<file path="config.mk">
export PLATFORM = ihp-sg13g2
export DESIGN_NAME = lc3b_evict_buffer_flat
export DESIGN_NICKNAME = d
export VERILOG_FILES = /design/src/rtl/lc3b_evict_buffer_pkg.sv /design/src/rtl/lc3b_evict_buffer_if.sv /design/src/rtl/lc3b_evict_buffer_match.sv /design/src/rtl/lc3b_evict_buffer.sv /design/src/flat_wrapper.sv
export SDC_FILE = /design/constraint.sdc
export NUM_CORES = 2
export LEC_CHECK = 0
export ABC_AREA = 0
export BUFFER_PORTS_ARGS = -buffer_cell sg13g2_buf_2
export CORE_UTILIZATION = 30
export DETAILED_ROUTE_END_ITERATION = 8
export MAX_ROUTING_LAYER = Metal4
export REMOVE_ABC_BUFFERS = 1
export SLEW_MARGIN = 40
export SYNTH_ARGS = -nofsm -noshare
export SYNTH_HDL_FRONTEND = slang
export SYNTH_HIERARCHICAL = 1
export SYNTH_SLANG_ARGS = --single-unit
</file>
<file path="constraint.sdc">
create_clock -name clk -period 14 [get_ports clk]
set_input_delay 0.7 -clock clk [delete_from_list [all_inputs] [get_ports clk]]
set_output_delay 0.7 -clock clk [all_outputs]
set_load 0.02 [all_outputs]
</file>
<file path="src/rtl/lc3b_evict_buffer_pkg.sv">
// Shared types and defaults for the LC-3b write-back eviction buffer.
// Optional feature macro: LC3B_EVICT_COALESCE_EN (see lc3b_evict_buffer.sv).
package lc3b_evict_buffer_pkg;

  localparam int LC3B_C_ADDR_W    = 16;
  localparam int LC3B_C_LINE_W    = 128;
  localparam int LC3B_C_EVB_DEPTH = 4;

  typedef enum logic [0:0] {
    evb_idle  = 1'b0,
    evb_write = 1'b1
  } lc3b_evb_state;

  // Byte-offset bits inside a line of line_w bits.
  function automatic int lc3b_line_off_w(input int line_w);
    return $clog2(line_w / 8);
  endfunction

endpackage

</file>
<file path="src/rtl/lc3b_evict_buffer_if.sv">
// Bus bundle between L1 (push/lookup), the eviction buffer and the lower memory level.
// Handshakes: a push transfers on a clock edge where push_valid && push_ready are both high;
// mem_write is held with stable address/data until the edge where mem_resp is high.
interface lc3b_evict_buffer_if #(
  parameter int ADDR_W = 16,
  parameter int LINE_W = 128
);

  logic              push_valid;
  logic              push_ready;
  logic [ADDR_W-1:0] push_addr;
  logic [LINE_W-1:0] push_data;
  logic [ADDR_W-1:0] lookup_addr;
  logic              lookup_hit;
  logic [LINE_W-1:0] lookup_data;
  logic              mem_write;
  logic [ADDR_W-1:0] mem_address;
  logic [LINE_W-1:0] mem_wdata;
  logic              mem_resp;
  logic              empty;

  modport slave (
    input  push_valid, push_addr, push_data, lookup_addr, mem_resp,
    output push_ready, lookup_hit, lookup_data, mem_write, mem_address, mem_wdata, empty
  );

  modport master (
    output push_valid, push_addr, push_data, lookup_addr, mem_resp,
    input  push_ready, lookup_hit, lookup_data, mem_write, mem_address, mem_wdata, empty
  );

endinterface

</file>
<file path="src/rtl/lc3b_evict_buffer_match.sv">
// Parallel tag compare over all buffer entries; among several matches the youngest
// (furthest from head in circular order) is reported.
module lc3b_evict_buffer_match
  import lc3b_evict_buffer_pkg::*;
#(
  parameter int DEPTH = LC3B_C_EVB_DEPTH,
  parameter int TAG_W = 12,
  localparam int PTR_W = $clog2(DEPTH)
) (
  input  logic [DEPTH-1:0]            valid,
  input  logic [DEPTH-1:0]            mask,
  input  logic [DEPTH-1:0][TAG_W-1:0] tags,
  input  logic [TAG_W-1:0]            key,
  input  logic [PTR_W-1:0]            head,
  output logic                        hit,
  output logic [PTR_W-1:0]            idx,
  output logic [DEPTH-1:0]            match_vec
);

  logic [PTR_W-1:0] pos;

  always_comb begin
    for (int i = 0; i < DEPTH; i++) begin
      match_vec[i] = valid[i] && !mask[i] && (tags[i] == key);
    end
  end

  // Walk from head towards tail so the last hit seen is the youngest one.
  always_comb begin
    hit = 1'b0;
    idx = '0;
    pos = '0;
    for (int k = 0; k < DEPTH; k++) begin
      pos = head + PTR_W'(k);
      if (match_vec[pos]) begin
        hit = 1'b1;
        idx = pos;
      end
    end
  end

endmodule

</file>
<file path="src/rtl/lc3b_evict_buffer.sv">
// FIFO write-back eviction buffer: queues dirty L1 lines, drains them with mem_write/mem_resp,
// and forwards buffered lines to L1 misses. Define LC3B_EVICT_COALESCE_EN to merge repeat pushes.
module lc3b_evict_buffer
  import lc3b_evict_buffer_pkg::*;
#(
  parameter int ADDR_W = LC3B_C_ADDR_W,
  parameter int LINE_W = LC3B_C_LINE_W,
  parameter int DEPTH  = LC3B_C_EVB_DEPTH,
  localparam int OFF_W = lc3b_line_off_w(LINE_W),
  localparam int TAG_W = ADDR_W - OFF_W,
  localparam int PTR_W = $clog2(DEPTH),
  localparam int CNT_W = PTR_W + 1
) (
  input  logic                 clk,
  input  logic                 rst,
  lc3b_evict_buffer_if.slave   bus,
  output lc3b_evb_state        dbg_state,
  output logic [CNT_W-1:0]     dbg_count,
  output logic [PTR_W-1:0]     dbg_head,
  output logic [PTR_W-1:0]     dbg_tail,
  output logic [DEPTH-1:0]     dbg_lookup_vec,
  output logic [DEPTH-1:0]     dbg_coalesce_vec
);

  localparam logic [PTR_W-1:0] PTR_ONE = PTR_W'(1);
  localparam logic [CNT_W-1:0] CNT_MAX = CNT_W'(DEPTH);

  lc3b_evb_state state_q, state_d;

  logic [DEPTH-1:0]            valid_q, valid_d;
  logic [DEPTH-1:0][TAG_W-1:0] tag_q, tag_d;
  logic [LINE_W-1:0]           data_q [DEPTH];
  logic [LINE_W-1:0]           data_d [DEPTH];
  logic [PTR_W-1:0]            head_q, head_d;
  logic [PTR_W-1:0]            tail_q, tail_d;
  logic [CNT_W-1:0]            count_q, count_d;

  logic [TAG_W-1:0] push_tag;
  logic [TAG_W-1:0] lookup_tag;
  logic [DEPTH-1:0] inflight_vec;
  logic             lk_hit;
  logic [PTR_W-1:0] lk_idx;
  logic [DEPTH-1:0] lk_vec;
  logic             co_hit;
  logic [PTR_W-1:0] co_idx;
  logic [DEPTH-1:0] co_vec;
  logic             push_fire;
  logic             alloc;
  logic             pop;

  assign push_tag   = bus.push_addr[ADDR_W-1:OFF_W];
  assign lookup_tag = bus.lookup_addr[ADDR_W-1:OFF_W];

  // The head entry is owned by the lower level while a write is outstanding.
  always_comb begin
    for (int i = 0; i < DEPTH; i++) begin
      inflight_vec[i] = (state_q == evb_write) && (head_q == PTR_W'(i));
    end
  end

  lc3b_evict_buffer_match #(
    .DEPTH (DEPTH),
    .TAG_W (TAG_W)
  ) u_lookup_match (
    .valid     (valid_q),
    .mask      ('0),
    .tags      (tag_q),
    .key       (lookup_tag),
    .head      (head_q),
    .hit       (lk_hit),
    .idx       (lk_idx),
    .match_vec (lk_vec)
  );

`ifdef LC3B_EVICT_COALESCE_EN
  lc3b_evict_buffer_match #(
    .DEPTH (DEPTH),
    .TAG_W (TAG_W)
  ) u_coalesce_match (
    .valid     (valid_q),
    .mask      (inflight_vec),
    .tags      (tag_q),
    .key       (push_tag),
    .head      (head_q),
    .hit       (co_hit),
    .idx       (co_idx),
    .match_vec (co_vec)
  );
`else
  assign co_hit = 1'b0;
  assign co_idx = '0;
  assign co_vec = inflight_vec & '0;
`endif

  // Ready depends only on current state: a same-cycle pop never frees a slot for a push.
  assign bus.push_ready = (count_q < CNT_MAX) || co_hit;
  assign push_fire      = bus.push_valid && bus.push_ready;
  assign alloc          = push_fire && !co_hit;
  assign pop            = (state_q == evb_write) && bus.mem_resp;

  // FSM state register
  always_ff @(posedge clk or posedge rst) begin
    if (rst) begin
      state_q <= evb_idle;
    end else begin
      state_q <= state_d;
    end
  end

  // FSM next state
  always_comb begin
    state_d = state_q;
    unique case (state_q)
      evb_idle:  if (count_q != '0) state_d = evb_write;
      evb_write: if (bus.mem_resp)  state_d = evb_idle;
    endcase
  end

  // FSM outputs: address and data are only presented while a write is outstanding.
  always_comb begin
    bus.mem_write   = 1'b0;
    bus.mem_address = '0;
    bus.mem_wdata   = '0;
    if (state_q == evb_write) begin
      bus.mem_write   = 1'b1;
      bus.mem_address = {tag_q[head_q], {OFF_W{1'b0}}};
      bus.mem_wdata   = data_q[head_q];
    end
  end

  always_comb begin
    bus.lookup_hit  = lk_hit;
    bus.lookup_data = lk_hit ? data_q[lk_idx] : '0;
    bus.empty       = (count_q == '0);
  end

  // Entry storage and pointer update
  always_comb begin
    valid_d = valid_q;
    tag_d   = tag_q;
    data_d  = data_q;
    head_d  = head_q;
    tail_d  = tail_q;
    if (pop) begin
      valid_d[head_q] = 1'b0;
      head_d          = head_q + PTR_ONE;
    end
    if (push_fire) begin
      if (co_hit) begin
        data_d[co_idx] = bus.push_data;
      end else begin
        valid_d[tail_q] = 1'b1;
        tag_d[tail_q]   = push_tag;
        data_d[tail_q]  = bus.push_data;
        tail_d          = tail_q + PTR_ONE;
      end
    end
    count_d = count_q + CNT_W'(alloc) - CNT_W'(pop);
  end

  always_ff @(posedge clk or posedge rst) begin
    if (rst) begin
      valid_q <= '0;
      tag_q   <= '0;
      head_q  <= '0;
      tail_q  <= '0;
      count_q <= '0;
      for (int i = 0; i < DEPTH; i++) begin
        data_q[i] <= '0;
      end
    end else begin
      valid_q <= valid_d;
      tag_q   <= tag_d;
      head_q  <= head_d;
      tail_q  <= tail_d;
      count_q <= count_d;
      for (int i = 0; i < DEPTH; i++) begin
        data_q[i] <= data_d[i];
      end
    end
  end

  assign dbg_state        = state_q;
  assign dbg_count        = count_q;
  assign dbg_head         = head_q;
  assign dbg_tail         = tail_q;
  assign dbg_lookup_vec   = lk_vec;
  assign dbg_coalesce_vec = co_vec;

endmodule

</file>
<file path="src/flat_wrapper.sv">
// flat-port wrapper written by rule: the top's interface ports become plain ports
module lc3b_evict_buffer_flat import lc3b_evict_buffer_pkg::*;
#(
  parameter int ADDR_W = LC3B_C_ADDR_W,
  parameter int LINE_W = LC3B_C_LINE_W,
  parameter int DEPTH  = LC3B_C_EVB_DEPTH,
  localparam int OFF_W = lc3b_line_off_w(LINE_W),
  localparam int TAG_W = ADDR_W - OFF_W,
  localparam int PTR_W = $clog2(DEPTH),
  localparam int CNT_W = PTR_W + 1
)
  (clk, rst, dbg_state, dbg_count, dbg_head, dbg_tail, dbg_lookup_vec, dbg_coalesce_vec, bus_push_valid, bus_push_addr, bus_push_data, bus_lookup_addr, bus_mem_resp, bus_push_ready, bus_lookup_hit, bus_lookup_data, bus_mem_write, bus_mem_address, bus_mem_wdata, bus_empty);
  lc3b_evict_buffer_if #(.ADDR_W(ADDR_W), .LINE_W(LINE_W)) bus_i ();
  input  logic clk;
  input  logic rst;
  output lc3b_evb_state dbg_state;
  output logic [CNT_W-1:0] dbg_count;
  output logic [PTR_W-1:0] dbg_head;
  output logic [PTR_W-1:0] dbg_tail;
  output logic [DEPTH-1:0] dbg_lookup_vec;
  output logic [DEPTH-1:0] dbg_coalesce_vec;
  input wire logic [$bits(bus_i.push_valid)-1:0] bus_push_valid;
  input wire logic [$bits(bus_i.push_addr)-1:0] bus_push_addr;
  input wire logic [$bits(bus_i.push_data)-1:0] bus_push_data;
  input wire logic [$bits(bus_i.lookup_addr)-1:0] bus_lookup_addr;
  input wire logic [$bits(bus_i.mem_resp)-1:0] bus_mem_resp;
  output wire logic [$bits(bus_i.push_ready)-1:0] bus_push_ready;
  output wire logic [$bits(bus_i.lookup_hit)-1:0] bus_lookup_hit;
  output wire logic [$bits(bus_i.lookup_data)-1:0] bus_lookup_data;
  output wire logic [$bits(bus_i.mem_write)-1:0] bus_mem_write;
  output wire logic [$bits(bus_i.mem_address)-1:0] bus_mem_address;
  output wire logic [$bits(bus_i.mem_wdata)-1:0] bus_mem_wdata;
  output wire logic [$bits(bus_i.empty)-1:0] bus_empty;
  assign bus_i.push_valid = bus_push_valid;
  assign bus_i.push_addr = bus_push_addr;
  assign bus_i.push_data = bus_push_data;
  assign bus_i.lookup_addr = bus_lookup_addr;
  assign bus_i.mem_resp = bus_mem_resp;
  assign bus_push_ready = bus_i.push_ready;
  assign bus_lookup_hit = bus_i.lookup_hit;
  assign bus_lookup_data = bus_i.lookup_data;
  assign bus_mem_write = bus_i.mem_write;
  assign bus_mem_address = bus_i.mem_address;
  assign bus_mem_wdata = bus_i.mem_wdata;
  assign bus_empty = bus_i.empty;
  lc3b_evict_buffer #(.ADDR_W(ADDR_W), .LINE_W(LINE_W), .DEPTH(DEPTH)) u_core (.clk(clk), .rst(rst), .bus(bus_i), .dbg_state(dbg_state), .dbg_count(dbg_count), .dbg_head(dbg_head), .dbg_tail(dbg_tail), .dbg_lookup_vec(dbg_lookup_vec), .dbg_coalesce_vec(dbg_coalesce_vec));
endmodule
</file>
# Word-level counts from Yosys, hierarchy flattened
# Cells that the tools add are included.
classes:
  add_sub_neg: 6
  reduce_logical: 11
  eq_ne: 4
  bitwise: 7
  mux: 43
  order_cmp: 12
ops:
  columns: ["operator", "count"]
  rows:
  - ["two-way mux 128 bit", 7]
  - ["binary-select mux 128 bit (select 2 bit)", 2]
  - ["bitwise mux 512 bit", 1]
  - ["demux 128 bit (select 2 bit)", 1]
  - ["bitwise mux 48 bit", 1]
  - ["equality test 12 bit", 4]
  - ["binary-select mux 12 bit (select 2 bit)", 1]
  - ["demux 12 bit (select 2 bit)", 1]
  - ["two-way mux 12 bit", 2]
  - ["two-way mux 16 bit", 1]
  - ["less-than comparator 2 x 3 -> 1 bit, second input constant", 5]
  - ["two-way mux 1 bit", 13]
  - [">= comparator 3 bit, second input constant", 3]
  - ["logical AND 1 bit", 9]
  - ["inverter 2 -> 3 bit", 3]
  - ["binary-select mux 1 bit (select 2 bit)", 4]
  - ["two-way mux 2 bit", 4]
  - ["two-way mux 4 bit", 2]
  - ["adder 2 x 1 -> 2 bit, second input constant", 2]
  - ["adder 2 bit, second input constant", 2]
  - ["AND 4 bit", 1]
  - ["demux 1 bit (select 2 bit)", 2]
  - [">= comparator 2 x 1 -> 1 bit, second input constant", 2]
  - ["inverter 4 bit", 1]
  - ["other kinds (9)", 9]
word_totals:
  wordCells: 96
  out_inout_bits: 292
  reg_bits: 572
  in_bits: 164

# Longest topological paths before layout
depth:
  depth_word: 13
  depth_mapped: 11
  ltp_nobuf: 8

# Cells and area by module
# The synthesis kept the hierarchy.
modules_own_cells:
  columns: ["mod", "cells_per_inst", "n_inst", "area_each_um2"]
  rows:
  - ["lc3b_evict_buffer", 1892, 1, 54646.1]
  - ["lc3b_evict_buffer_match", 81, 1, 1088.6]

# Worst setup path after synthesis
# No wires, ideal clock.
synth_timing:
  path_kind: "input port to output port"
  startpoint: "input bus_lookup_addr[12]"
  endpoint: "output bus_lookup_data[100]"
  t_required_ns: 13.300
  arrival_ns: 2.277
  n_path_buf: 3
  path_slack_ns: 11.023
  cell_stages: 11
  cell_sequence: "xor2_1 -> nor4_1 -> nand4_1 -> nor4_2 -> a21oi_1 -> nor2_1 -> buf_2 -> buf_2 -> buf_4 -> mux4_1 -> and2_1"
synth_via:
  elab_chain_cells: 13
synth_rtl:
  columns: ["element", "line", "rtl"]
  rows:
  - ["from (decl)", "flat_wrapper.sv:25", "input wire logic [$bits(bus_i.lookup_addr)-1:0] bus_lookup_addr;"]
  - ["equality test 12 bit (*)", "lc3b_evict_buffer_match.sv:24", "match_vec[i] = valid[i] && !mask[i] && (tags[i] == key);"]
  - ["logical AND 1 bit (*)", "lc3b_evict_buffer_match.sv:24", null]
  - ["via dbg_lookup_vec[3]", "flat_wrapper.sv:20", "output logic [DEPTH-1:0] dbg_lookup_vec;"]
  - ["binary-select mux 1 bit (select 2 bit)", "lc3b_evict_buffer_match.sv:35", "if (match_vec[pos]) begin"]
  - ["two-way mux 1 bit (not written as such)", "lc3b_evict_buffer_match.sv:35", null]
  - ["two-way mux 2 bit (3 in series)", "lc3b_evict_buffer_match.sv:35", null]
  - ["two-way mux 2 bit (*)", "lc3b_evict_buffer_match.sv:35", null]
  - ["via u_core.lk_idx[0]", "lc3b_evict_buffer.sv:42", "logic [PTR_W-1:0] lk_idx;"]
  - ["inverter 2 -> 3 bit (not written as such) (*)", "lc3b_evict_buffer.sv:133", "bus.lookup_data = lk_hit ? data_q[lk_idx] : '0;"]
  - ["binary-select mux 128 bit (select 2 bit) (*)", "lc3b_evict_buffer.sv:133", null]
  - ["two-way mux 128 bit (not written as such) (*) (2 in series)", "lc3b_evict_buffer.sv:133", null]
  - ["two-way mux 128 bit (*)", "lc3b_evict_buffer.sv:133", null]
  - ["to (decl)", "flat_wrapper.sv:29", "output wire logic [$bits(bus_i.lookup_data)-1:0] bus_lookup_data;"]
# The timed path passes the listed nets; every way through them passes the cells marked *. The select of a mux whose other input is x is not followed.

# Final worst setup path
layout_timing:
  startpoint: "input bus_lookup_addr[12]"
  endpoint: "output bus_lookup_data[72]"
layout_via:
  elab_chain_cells: 13
layout_rtl:
  columns: ["element", "line"]
  rows:
  - ["equality test 12 bit", "lc3b_evict_buffer_match.sv:24"]
  - ["logical AND 1 bit", "lc3b_evict_buffer_match.sv:24"]
  - ["binary-select mux 1 bit (select 2 bit)", "lc3b_evict_buffer_match.sv:35"]
  - ["two-way mux 1 bit (not written as such)", "lc3b_evict_buffer_match.sv:35"]
  - ["two-way mux 2 bit (3 in series)", "lc3b_evict_buffer_match.sv:35"]
  - ["two-way mux 2 bit (*)", "lc3b_evict_buffer_match.sv:35"]
  - ["via u_core.lk_idx[0]", "lc3b_evict_buffer.sv:42"]
  - ["inverter 2 -> 3 bit (not written as such) (*)", "lc3b_evict_buffer.sv:133"]
  - ["binary-select mux 128 bit (select 2 bit) (*)", "lc3b_evict_buffer.sv:133"]
  - ["two-way mux 128 bit (not written as such) (*) (2 in series)", "lc3b_evict_buffer.sv:133"]
  - ["two-way mux 128 bit (*)", "lc3b_evict_buffer.sv:133"]
# Marked as above.

==> results.yml <==
status:
  status: "finished, violations left"
  violations: "fanout limit"
placed_design:
  port_buffers: 439
  dp_hpwl_um: 89700
  placedCellCount: 2556
  preCtsSetupSlack_ns: 8.60
  gp_congestion: 0.677
clock_network:
  cts_num_sinks: 572
  clk_latency_ns: 0.39
  post-cts-setup-buffers: 0
  htreeDepth: 4
  post_cts_resized: 0
  cts-root-buf: "buf_16"
  cts-hold-fix-buffers: 0
  numCtsBuffers: 89
  clk_pin_slew_ns: 0.02
  cts_tree: "built"
  clock_path_buffers: 3
floorplanning:
  initial_core_util: 0.303
  die_h_um: 466
  ioPinCount: 456
  well_tap_count: 0
  die_x_um: 466
  die_area_um2: 217000
  core_um2: 184000
  placementRows: 113
finish:
  layoutNonFillerInstCount: 2657
  drive_above_1_share: 0.206
  fill_cells: 11170
  area.growth.synth_to_final_pct: 13.3
  final_nets: 2811
logic_synthesis:
  ys.flop_type: "dfrbpq_1"
  synth-compound-area-share: 0.00176
  synth_area_leaders: "dfrbpq_1 50%, mux4_1 18%, mux2_1 18%"
  synth_top_area_share: 0.503
  syn-cell-area_um2: 55700
  synthTopCellsByCount: "572 x dfrbpq_1, 561 x mux2_1, 269 x and2_1, 268 x mux4_1, 49 x xnor2_1"
  ys_types: 33
  synth_most_common_cell: "dfrbpq_1"
  ys_ff_latch: 572
  synthCells: 1973
  synthMuxAreaShare: 0.366
  syn_area_per_cell_um2: 28.2
  synthSimpleGateAreaFrac: 0.0552
  yosys_warnings: 5
  synth_xor_area_frac: 0.0141
  synth_area_leader_cell: "dfrbpq_1"
  synth_comb_area_leader: "multiplexers"
  ys_seq_area_frac: 0.503
hold_path:
  hold_end: "u_core/valid_q[0]"
  hold_start: "u_core/valid_q[0]"
  min_delay_path_depth: 2
  hp-class: "reg -> reg"
critical_path:
  path_common_cell: "buf_1"
  crit_chain: "buf_2 > xor2_1 > nor4_1 > nand4_1 > nor4_2 > a21oi_1 > nor2_1 > buf_1 > buf_1 > buf_1 > buf_1 > mux4_1 > and2_1 > buf_2"
  cp_slowest_cell: "nor2_1"
  path_max_fanout: 8
  startpoint_type: "input port"
  ff2ff_setup_slack_ns: 11.30
  critPathTopFamily: "buffers and inverters"
  arrival_ns: 4.46
  crit_type: "in -> out"
  cp-end-kind: "primary output"
  worst-path-buf-inv: 6
  cp.required_ns: 13.30
  cpPeakStageDelay_ns: 0.81
  cp-startpoint: "bus_lookup_addr[12]"
  reg2regPathDepth: 8
  r2r-start: "u_core/dbg_count[2]"
  r2r_end: "u_core/data_q[432]"
grt:
  grt_start_max_net_pins: 17
  overflow: 0
  grtUsageTotal: 0.0938
  grt_pass1_wl_um: 171000
  first_global_vias: 20751
  antenna_found_initial: 2
drt:
  ant_nets: 0
  routedWlPerCell_um: 43.8
  vias: 18086
  drt_wl_total_um: 116000
  route.detailed.drc: 0
  dr_wl_metal3_um: 55200
  drtIter0Drc: 800
  drt-vias-per-instance: 6.81
  wl_metal4_um: 693
  metal2_length_um: 60400
  first_pass_iters: 4
sta:
  tightest_slew_ns: 1.07
  max_clock_freq_mhz: 194
  relSlewSlack: 0.575
  drv_slew: 0
  fin_crit_sh: 0.369
  rsz0062_at_grt: "false"
  setup_viol: 0
  period_minus_slack_ns: 5.16
  fin_ws_ns: 8.84
  fin_skew_ns: 0.0724
  fin_tns_setup_ns: 0
  hold_violations: 0
  fanout_violations: 1
pwr:
  powerDensity_nw_per_um2: 118
  irDropWorstVdd_mv: 4.37
  p_leak_nw: 8040
run:
  drv_cap: 0
metal layers:
metal / GRT usage / vias to the layer above / part of all wire
Metal5: - / - / 0
Metal4: 0.0000382 / 0 / 0.0060
Metal3: 0.117 / 85 / 0.47
Metal2: 0.158 / 8552 / 0.52
Metal1: - / 9449 / -
worst reg2reg max path, stage delays in order, from the launching register on:
cell      delay, ns
dfrbpq_1       0.18
nand2b_1       0.18
nor3_2         0.36
buf_1          0.38
buf_1          0.33
buf_1          0.33
buf_1          0.31
buf_1          0.26
mux2_1         0.20
sequential cells by signal, indices dropped and copies added, names as in the netlist:
signal and cells:
u_core/data_q 512, u_core/tag_q 48, u_core/valid_q 4, u_core/dbg_count 3, u_core/dbg_head 2, u_core/dbg_tail 2, u_core/dbg_state 1
worst max path at each step:
stage	endpoint	slack [ns]	depth (start not counted)
detailed placement	bus_lookup_data[72]	8.60	14
global route	bus_lookup_data[72]	8.25	13
CTS	bus_lookup_data[72]	8.61	14
floorplan	bus_lookup_data[100]	2.77	5
global placement	bus_lookup_data[72]	8.62	14
finish	bus_lookup_data[72]	8.84	14
layout by cell type, fill, tap and decap left out, types with 3 or more instances in the layout:
| cell | netlist | routed |
|---|---|---|
| dfrbpq_1 | 572 | 572 |
| mux2_1 | 561 | 561 |
| buf_2 | 39 | 439 |
| buf_1 | 45 | 311 |
| and2_1 | 269 | 269 |
| mux4_1 | 268 | 268 |
| buf_16 | 32 | 97 |
| xnor2_1 | 49 | 49 |
| tielo | 1 | 12 |
| nand4_1 | 10 | 10 |
| nand3b_1 | 9 | 9 |
| nand3_1 | 8 | 8 |
| nand2b_1 | 6 | 6 |
| inv_1 | 5 | 5 |
| o21ai_1 | 5 | 5 |
| xor2_1 | 5 | 5 |
| nor4_2 | 4 | 4 |
| antennanp | 0 | 3 |
| a21oi_1 | 3 | 3 |
| nor2b_1 | 3 | 3 |
area by class of cell:
type,instances,area [µm²],share of cell area
flip-flops and latches,572,28000,0.444
clock inverters,1,10.9,0.000172
diodes,3,16.3,0.000259
clock buffers,97,4400,0.0697
tie cells,12,87.1,0.00138
repair buffers,750,6240,0.0988
multi-input cells,1217,24300,0.386
inverters,5,27.2,0.000431
per-stage QoR:
stage / hold WS [ns] / cell area (µm²) / total power [mW] / util
2_1_floorplan: 0.277 / 52500 / 5.92 / -
3_3_place_gp: 0.292 / 58700 / 5.94 / 0.319
3_5_place_dp: 0.304 / 58700 / 5.96 / 0.319
4_1_cts: 0.312 / 63100 / 7.50 / 0.343
5_1_grt: 0.134 / 63200 / 7.78 / 0.343
6_report: 0.307 / 63200 / 7.46 / 0.343
report_power, final:
| part | internal (mW) | switching [mW] | total (mW) |
|---|---|---|---|
| combinational | 1.35 | 0.894 | 2.25 |
| clock | 1.01 | 0.515 | 1.53 |
| sequential | 3.30 | 0.382 | 3.69 |
cells by family (layout without fill, tap and decap cells):
group,after synthesis,in the layout
and+or+nand+nor,324,324
AOI/OAI and AO/OA,10,10
other,1,15
DFF,572,572
xor gates and xnor gates,54,54
buffers and inverters,183,853
muxes,829,829
(Power assumes the default switching activity.)
